$ cat src/rtl/l1_l2_block_xfer_buffer.sv
// Single-block staging buffer between the L1 arbitration mux and the L2 L1-facing port.
// Stages one victim block for write-back, or one fill block for L1 to drain word by word.
//
// state    | meaning
// IDLE     | waiting for an L1 block request
// WR_FILL  | collecting the L1 victim block, one word per write_en
// WR_REQ   | write-back request presented to L2
// WR_SEND  | streaming the staged block to L2
// RD_REQ   | fill request presented to L2
// RD_FILL  | capturing the returned fill words
// RD_DRAIN | handing fill words to L1, one per read_ack
module l1_l2_block_xfer_buffer #(
   parameter int BLOCK_WORDS = 16,
   parameter int ADDR_W      = 24,
   parameter int OFFSET_W    = 4
) (
   input  logic              clock_i,
   input  logic              reset_i,
   input  logic              req_i,
   input  logic              rw_i,
   input  logic [ADDR_W-1:0] add_i,
   input  logic              write_en,
   input  logic              read_ack,
   input  logic [31:0]       data_i,
   output logic              ready_write_o,
   output logic              ready_read_o,
   output logic [31:0]       data_o,
   output logic              l2_req_o,
   output logic              l2_rw_o,
   output logic [ADDR_W-1:0] l2_add_o,
   output logic              l2_wvalid_o,
   output logic [31:0]       l2_data_o,
   input  logic              l2_ready_i,
   input  logic              l2_valid_i,
   input  logic [31:0]       l2_data_i,
   output logic [2:0]        exception_o
);

   typedef enum logic [2:0] {
      IDLE, WR_FILL, WR_REQ, WR_SEND, RD_REQ, RD_FILL, RD_DRAIN
   } state_t;

   localparam logic [OFFSET_W:0]  LAST_IDX  = (OFFSET_W+1)'(BLOCK_WORDS - 1);
   localparam logic [ADDR_W-1:0]  ADDR_MASK = ~(ADDR_W'(BLOCK_WORDS - 1));

   state_t            state, nextState;
   logic [31:0]       blockBuf [BLOCK_WORDS];
   logic [OFFSET_W:0] cnt;
   logic [ADDR_W-1:0] blockAddr;
   logic [2:0]        excReg;
   logic              lastWord;
   logic              advance;
   logic [31:0]       bufWord;

   assign lastWord = (cnt == LAST_IDX);
   assign bufWord  = blockBuf[cnt[OFFSET_W-1:0]];

   always_ff @(posedge clock_i) begin
      if (!reset_i) state <= IDLE;
      else          state <= nextState;
   end

   always_comb begin
      nextState = state;
      case (state)
         IDLE:     if (req_i) nextState = rw_i ? WR_FILL : RD_REQ;
         WR_FILL:  if (write_en && lastWord) nextState = WR_REQ;
         WR_REQ:   if (l2_ready_i) nextState = WR_SEND;
         WR_SEND:  if (l2_ready_i && lastWord) nextState = IDLE;
         RD_REQ:   if (l2_ready_i) nextState = RD_FILL;
         RD_FILL:  if (l2_valid_i && lastWord) nextState = RD_DRAIN;
         RD_DRAIN: if (read_ack && lastWord) nextState = IDLE;
         default:  nextState = IDLE;
      endcase
   end

   always_comb begin
      ready_write_o = 1'b0;
      ready_read_o  = 1'b0;
      data_o        = '0;
      l2_req_o      = 1'b0;
      l2_rw_o       = 1'b0;
      l2_wvalid_o   = 1'b0;
      l2_data_o     = '0;
      case (state)
         WR_FILL:  ready_write_o = 1'b1;
         WR_REQ:   begin l2_req_o = 1'b1; l2_rw_o = 1'b1; end
         WR_SEND:  begin l2_wvalid_o = 1'b1; l2_data_o = bufWord; end
         RD_REQ:   l2_req_o = 1'b1;
         RD_DRAIN: begin ready_read_o = 1'b1; data_o = bufWord; end
         default:  ;
      endcase
   end

   assign l2_add_o    = blockAddr;
   assign exception_o = excReg;

   // One word moves per cycle in whichever phase owns the counter.
   always_comb begin
      advance = 1'b0;
      case (state)
         WR_FILL:  advance = write_en;
         WR_SEND:  advance = l2_ready_i;
         RD_FILL:  advance = l2_valid_i;
         RD_DRAIN: advance = read_ack;
         default:  advance = 1'b0;
      endcase
   end

   always_ff @(posedge clock_i) begin
      if (!reset_i) begin
         cnt       <= '0;
         blockAddr <= '0;
         excReg    <= '0;
      end else begin
         if (state == IDLE && req_i) begin
            blockAddr <= add_i & ADDR_MASK;
            cnt       <= '0;
         end else if (advance) begin
            cnt <= lastWord ? '0 : cnt + 1'b1;
         end
         if (req_i && state != IDLE)        excReg[0] <= 1'b1;
         if (write_en && state != WR_FILL)  excReg[1] <= 1'b1;
         if (read_ack && state != RD_DRAIN) excReg[2] <= 1'b1;
      end
   end

   // Storage is deliberately left out of reset.
   always_ff @(posedge clock_i) begin
      if (reset_i) begin
         if (state == WR_FILL && write_en)
            blockBuf[cnt[OFFSET_W-1:0]] <= data_i;
         else if (state == RD_FILL && l2_valid_i)
            blockBuf[cnt[OFFSET_W-1:0]] <= l2_data_i;
      end
   end

endmodule

$ cat config.mk
export PLATFORM = ihp-sg13g2
export DESIGN_NAME = l1_l2_block_xfer_buffer
export DESIGN_NICKNAME = d
export VERILOG_FILES = /design/src/rtl/l1_l2_block_xfer_buffer.sv
export SDC_FILE = /design/constraint.sdc
export NUM_CORES = 1
export LEC_CHECK = 0
export BUFFER_PORTS_ARGS = -buffer_cell sg13g2_buf_1
export CAP_MARGIN = 20
export CORE_ASPECT_RATIO = 2
export CORE_UTILIZATION = 50
export DETAILED_ROUTE_END_ITERATION = 10
export GPL_TIMING_DRIVEN = 1
export PLACE_DENSITY = 0.73
export SLEW_MARGIN = 30
export SYNTH_ARGS = -nofsm -noshare
export SYNTH_HDL_FRONTEND = slang
export SYNTH_SLANG_ARGS = --single-unit
$ cat constraint.sdc
create_clock -name clock_i -period 1.85 [get_ports clock_i]
set_input_delay 0.4625 -clock clock_i [delete_from_list [all_inputs] [get_ports clock_i]]
set_output_delay 0.4625 -clock clock_i [all_outputs]
set_load 0.01 [all_outputs]
### Yosys cells after proc, flatten, opt, wreduce, memory -nomap -nowiden

Memory sizes are Yosys's and may differ from the RTL's. A register that Yosys moved wholly into a read port is not among the register bits.
Index checks and enable logic that the tools add are counted.

| cells by class | value |
|---|---|
| add/sub/neg operators | 1 |
| equality and inequality tests | 16 |
| mux-type cells | 28 |
| bitwise gates (word level) | 2 |
| reduce and logical (&&, ||, !) cells | 15 |

Operators by type and width:

| kind | number |
|---|---|
| 32-bit two-way mux | 3 |
| 3-bit two-way mux | 8 |
| 3-bit case mux with 7 select lines | 1 |
| 2-bit inequality test, second input constant | 7 |
| 1-bit two-way mux | 12 |
| 1-bit logical AND | 10 |
| 3-bit equality test, second input constant | 3 |
| 4-bit two-way mux | 2 |
| 7-bit AND reduction | 1 |
| 3-bit by 2-bit equality test with 1-bit output, second input constant | 2 |
| 5-bit by 1-bit adder with 5-bit output, second input constant | 1 |
| 5-bit by 4-bit equality test with 1-bit output, second input constant | 1 |
| 5-bit two-way mux | 1 |
| 1-bit case mux with 4 select lines | 1 |
| 2-bit OR reduction | 2 |
| 3-bit by 1-bit equality test with 1-bit output, second input constant | 1 |
| 3-bit zero test | 1 |
| 3-bit by 1-bit inequality test with 1-bit output, second input constant | 1 |
| 3-bit inequality test, second input constant | 1 |
| 3-bit nonzero test | 1 |
| 1-bit NOT | 1 |
| 1-bit bitwise OR | 1 |

| word-level totals | value |
|---|---|
| flip-flop bits (word level) | 31 |
| RAM bits | 512 |
| input bits | 96 |
| output and inout port bits | 96 |
| word-level logic and storage cells | 69 |
| memories kept | 1 |

Memory list:

| name | words | bits a word | read ports | clocked after memory_dff | wr ports | RTL line | RTL |
|---|---|---|---|---|---|---|---|
| blockBuf | 16 | 32 | 1 | 1 | 1 | 47 | `logic [31:0] blockBuf [BLOCK_WORDS];` |

### Depth between registers and ports, before layout

Gate-level depths: netlist of the first run.

| depth | value |
|---|---|
| depth in word-level cells | 7 |
| mapped depth | 10 |
| mapped depth without buffers | 5 |

### Least setup slack after synthesis of the first run

OpenSTA, ideal clock, no wires.

| timing | value |
|---|---|
| path type | register to output |
| from | register state[1] |
| to | output port data_o[10] |
| arrival time | 1.031 ns |
| data required time | 1.387 ns |
| setup slack | 0.356 ns |
| cell stages (with the launch flop) | 11 |
| path buffers | 5 |
| path through | dfrbpq_1 > buf_4 > buf_4 > nand2_1 > or2_1 > buf_2 > inv_1 > nand2_1 > buf_4 > buf_2 > o21ai_1 |

| between the ends | value |
|---|---|
| word-level cells in the longest chain between the ends | 2 |

RTL lines:

| what | RTL line | RTL |
|---|---|---|
| start, declared | 46 | `state_t state, nextState;` |
| start signal, assigned | 60 | `else state <= nextState;` |
| 3-bit equality test | 85 | `case (state)` |
| 32-bit two-way mux | 85 |  |
| end, declared | 27 | `output logic [31:0] data_o,` |

No other way between the ends.

==> run metrics, run 1 <==
residual DRC count 0; Worst VDD drop 19.79 mV; DR pass1 iterations 5; GR peak layer Metal2; Crit Path Max Fanout 8; Die ar. approximately 120,000 sq um; XOR/XNOR Fraction of Synth Area less than 1%; Pins Over Slew Limit 0; FF+latch count, synth 547; placed cells 3,282; clock skew approximately 8.5 ps; Yosys top cell by area dfrbpq_1; power density cells between 400 and 500 nW/um^2; post-DR wirelength/cell 30.14 microns; violated checks fanout limit, setup timing; post-route minimum period 1970 ps; Tot GR Track Use a little over a tenth; vias in the first global route 20,400; Clock Latency Late Sink ~330 ps; routing usage on Metal3 about 14%; Synth area leaders dfrbpq_1 54%, mux4_1 9.8%, a21oi_1 6.7%, o21ai_1 5.4%, nor2_1 4.4%; Cells after Synth approximately 2,400; number of buffers created by CTS 86; Layout area overhead 24.36%; register area share after synthesis between 50% and 60%; Setup WS post-layout -120.1 ps; Core Area 98,290 sq um; Slew @ Worst Pin just under 400 ps; RSZ-0062 raised after global routing true; NumNets Final approximately 3,500; Via Count about 21,000; Non-Filler Instances roughly 3,400; pin count of the biggest net entering global routing 17; Initial Utilization just over 50%; Die H between 400 and 500 microns; Setup-failing EPs final 56; fraction of layout cells with a size suffix above 1 between 10% and 20%; routing usage on Metal2 about 30%; well tap count 0; Pleak approximately 2800 nW; max-cap violations 0; synth warn 1; Avg Cell Area, Syn 20.66 sq um; post-synthesis mux area share 11.79%; largest family of logic cells by synthesized area compound AO/OA/AOI/OAI gates; Hold Crit Class flip-flop to flip-flop; Clock transition at path regs approximately 20 ps; simple-gate share of the synthesized area between 10% and 20%; DR vias/cell 6.097; mapped cell area slightly below 50,000 sq um; Final Cycle Share 106.5%; Slew headroom 84.62%; slack of the worst reg-to-reg path between 100 and 150 ps; total grt overflow 0; FP Rows 117; DRT antenna net count 0; first-pass GRT wire length 153,600 microns; WL final just over 100,000 microns; RD Place Congestion around 0.53; TritonCTS clock tree built; Req. time, crit path 1390 ps; Critical Path End Type output port; Fin. Hold Viols 0; I/O Buffers approximately 180; complex-gate fraction of the synthesized area 12.12%; die width roughly 260 microns; Diodes inserted 0; WP data arrival roughly 1500 ps; clk sink count ~550; GR Util Metal4 ~1.1%; maximum clock insertion buffer count 3; post-synthesis cell type count 35; CTS root buf buf_16; I/O pin total ~190; initial DRC count approximately 1,200; share of the synthesized area in the top cell type a little over half; Placed Area approximately 55,000 sq um; Worst Setup Path Type flip-flop to output port; Setup crit start kind flip-flop; max-fanout violation count 1; antenna violations before repair 0; status complete, but fails checks; final core occ a little over three fifths; Detail Placement HPWL around 78,000 microns; fmax about 510 MHz; cell area after layout roughly 60,000 sq um; CTS H-Tree Depth 4
[power breakdown]
part	switching (mW)	internal [mW]
Sequential	0.155	16.6
Clock	3.69	7.68
Combinational	0.954	0.869
[layer usage]
| layer | wire length [microns] | vias to the layer above |
|---|---|---|
| Metal2 | 59650 | 9783 |
| Metal5 | 1 | - |
| Metal3 | 37310 | 715 |
| Metal1 | - | 10320 |
| Metal4 | 5957 | 2 |
[cell usage in the layout (no fill, tap or decap), types with 112 or more instances in the layout]
| cell type | count |
|---|---|
| buf_2 | 155 |
| tiehi | 547 |
| a21oi_1 | 332 |
| nor2_1 | 300 |
| nand2_1 | 257 |
| buf_1 | 292 |
| o21ai_1 | 296 |
| mux4_1 | 128 |
| dfrbpq_1 | 541 |
| buf_8 | 112 |
| buf_16 | 130 |
[state kept, by name, summed over array words and instances, names as in the netlist, named ones only]
name         count
blockBuf       512
cnt              5
exception_o      3
l2_add_o        20
state            3
[synth_stat cells (all sizes together)]
cell and n:
dfrbpq 547, a21oi 364, nor2 301, o21ai 296, nand2 295, buf 266, mux4 128, nor2b 70
mux2 53, and2 23, nor3 10, inv 8, nand2b 8, or3 6, nor4 4, or2 3
xor2 3, nand3b 2, or4 2, xnor2 2, a21o 1, and3 1, nand3 1, nand4 1
tiehi 1, tielo 1
[final cells by class]
class	instances	area [sq um]
Clock buffer	98	4445
Fill cell	4596	36700
Inverter	8	43.55
Multi-Input combinational cell	1574	18000
Sequential cell	547	26810
Tie cell	551	3999
Timing Repair Buffer	637	8286
[logic make-up after synthesis]
group	count (synthesis)
buffers and inverters	274
and+or+nand+nor	727
DFF	547
muxes	181
xor gates and xnor gates	5
AOI/OAI and AO/OA	661
other	2
[what timing repair did]
| item | in CTS | in global routing |
|---|---|---|
| setup buffers | 20 | 23 |
| endpoints found under the setup margin | 64 | 409 |
| hold buffers | 0 | 0 |
| gates resized for setup | 232 | 104 |
| pin swaps | 28 | 27 |
[worst max-delay path: stages (launching register included)]
cell      delay [ps]
dfrbpq_2         220
buf_16           100
buf_1            100
buf_8             90
mux4_1           220
mux2_2           210
nand2_1           70
o21ai_1           70
buf_2            100
[path summary, 6_finish.rpt]
kind                            depth (start not counted)                   endpoint                      start
worst max-delay path                                    8                  data_o[1]                  flip-flop
worst min-delay path                                    2  blockBuf[6][16]$_DFFE_PP_  blockBuf[6][16]$_DFFE_PP_
worst max register to register                          9  blockBuf[5][17]$_DFFE_PP_      state[2]$_SDFFE_PN0P_
worst min register to register                          2  blockBuf[6][16]$_DFFE_PP_  blockBuf[6][16]$_DFFE_PP_
[per-stage QoR]
stage | total power, mW | hold WS, ps | TNS (ps) | setup WS, ps
after floorplan | 18.11 | 261.8 | 0 | 356.1
after global placement | 18.53 | 271.4 | -7115 | -95.35
after detailed placement | 18.59 | 275.7 | -11410 | -121.0
after CTS | 29.94 | 283.0 | -6353 | -158.3
after global routing | 30.63 | 291.9 | -11000 | -232.3
final | 29.99 | 281.0 | -2655 | -120.1
Note: power is estimated with default switching activity, not from simulation.
==> run 2, diff against run 1 <==
Settings changed: RECOVER_POWER set to 50.
==> run 2 against run 1 <==
  * The run still ends with fanout limit, setup timing unresolved
  * Highest routed layer unchanged
  * Combinational power is essentially flat
  * Register-to-register slack worse by 140 ps
  * Critical endpoint unchanged
  * Critical path depth unchanged
  * Total power about the same
==> run metrics, run 2 (synthesized netlist as in run 1, its figures left out) <==
max-cap violations 0; Worst Setup Path Type flip-flop to output port; Setup-failing EPs final 62; Crit Path Max Fanout 8; Clock transition at path regs roughly 20 ps; NumNets Final 3,501; violated checks fanout limit, setup timing; total grt overflow 0; CTS H-Tree Depth 4; Non-Filler Instances roughly 3,400; fraction of layout cells with a size suffix above 1 between 10% and 20%; Die ar. 123,600 sq um; # fillers 4,615; Setup WS post-layout -129.7 ps; Diodes inserted 0; Via Count roughly 21,000; Core Area 98,290 sq um; Hold Buf Count CTS 0; leading cell type in the layout, fill and taps excluded tiehi; Slew headroom 77.97%; post-route minimum period just under 2000 ps; RD Place Congestion between 0.5 and 0.6; Final TNS setup -2872 ps; DR pass1 iterations 5; final core occ 62.48%; commonest non-fill, non-tap cells in the layout 547 x tiehi, 543 x dfrbpq_1, 332 x a21oi_1, 300 x nor2_1, 297 x buf_1; residual DRC count 0; DP Worst Slack -121.0 ps; DRT antenna net count 0; max FFs per register a little over 500; vias in the first global route 20,400; power density cells ~490 nW/um^2; Final Cycle Share 107.0%; post-DR wirelength/cell 30.16 microns; FP Rows around 120; Tot GR Track Use 10.71%; antenna violations before repair 0; Critical Path End Type output port; TritonCTS clock tree built; Pwr Total 29.96 mW; Pins Over Slew Limit 0; Die H a little under 500 microns; RSZ-0062 raised after global routing true; placed cells between 3,000 and 4,000; Fin. Hold Viols 0; Slew @ Worst Pin ~550 ps; DR vias/cell roughly 6.1; WP data arrival ~1500 ps; Layout area overhead 24.02%; clock skew 10.25 ps; highest cell delay on the worst timing path 220 ps; maximum clock insertion buffer count 3; I/O Buffers between 150 and 200; I/O pin total about 190; CTS root buf buf_16; well tap count 0; slowest cell on the critical path dfrbpq_2; Pleak between 2000 and 3000 nW; WL final around 100,000 microns; pin count of the biggest net entering global routing 17; Detail Placement HPWL 78,220 microns; clk sink count between 500 and 600; first-pass GRT wire length about 150,000 microns; Req. time, crit path about 1400 ps; status complete, but fails checks; Hold Crit Class flip-flop to flip-flop; Cell Chain, Critical Path buf_16 > buf_1 > buf_8 > mux4_1 > mux2_2 > nand2_1 > o21ai_1 > buf_2; max-fanout violation count 1; die width roughly 260 microns; Initial Utilization 50.38%; number of buffers created by CTS 86; initial DRC count ~1,200; Clock Latency Late Sink roughly 330 ps; fmax 505.1 MHz; Worst VDD drop between 15 and 20 mV; Setup crit start kind flip-flop
-- run 2: layout make-up --
type / instances / area (sq um) / area share [%]
inverter: 8 / 43.55 / 0.07091
sequential: 547 / 26800 / 43.65
timing repair buffer: 637 / 8136 / 13.25
multi-input combinational: 1574 / 17990 / 29.29
clock buffer: 98 / 4445 / 7.238
tie: 551 / 3999 / 6.511
-- run 2: through the flow --
step	hold slack, ps	area (sq um)
final	281.0	61410
after floorplan	261.8	53500
after global routing	291.9	61410
after global placement	271.4	54830
after detailed placement	275.7	54830
after CTS	283.0	60810
-- run 2: path summary, 6_finish.rpt --
check | start | endpoint | slack (ps) | cells after the start
worst min register to register | blockBuf[6][16]$_DFFE_PP_ | blockBuf[6][16]$_DFFE_PP_ | 280 | 2
worst min-delay path | blockBuf[6][16]$_DFFE_PP_ | blockBuf[6][16]$_DFFE_PP_ | 280 | 2
worst max-delay path | flip-flop | data_o[1] | -130 | 8
worst max register to register | state[2]$_SDFFE_PN0P_ | blockBuf[2][10]$_DFFE_PP_ | -10 | 10
-- run 2: what timing repair did --
action,4_1_cts,5_1_grt
endpoints found under the setup margin,64,409
pin swaps,28,27
setup buffers,20,23
resized for setup,232,104
-- run 2: where the power goes --
group | switching, mW | internal, mW | total [mW]
Clock | 3.68 | 7.68 | 11.4
Combinational | 0.955 | 0.852 | 1.81
Sequential | 0.154 | 16.6 | 16.8
-- run 2: layer usage --
metal | up-vias | GRT usage, % | wire length (microns)
Metal5 | - | 0 | 36
Metal1 | 10320 | - | -
Metal4 | 4 | 1.052 | 5962
Metal3 | 707 | 13.93 | 37300
Metal2 | 9789 | 29.38 | 59690
-- run 2: critical path, delay by kind of cell, from the launching register on --
kind,cells,cell delay (ps)
buffers and inverters,4,400
muxes,2,430
DFF,1,220
and+or+nand+nor,1,70
AOI/OAI and AO/OA,1,70
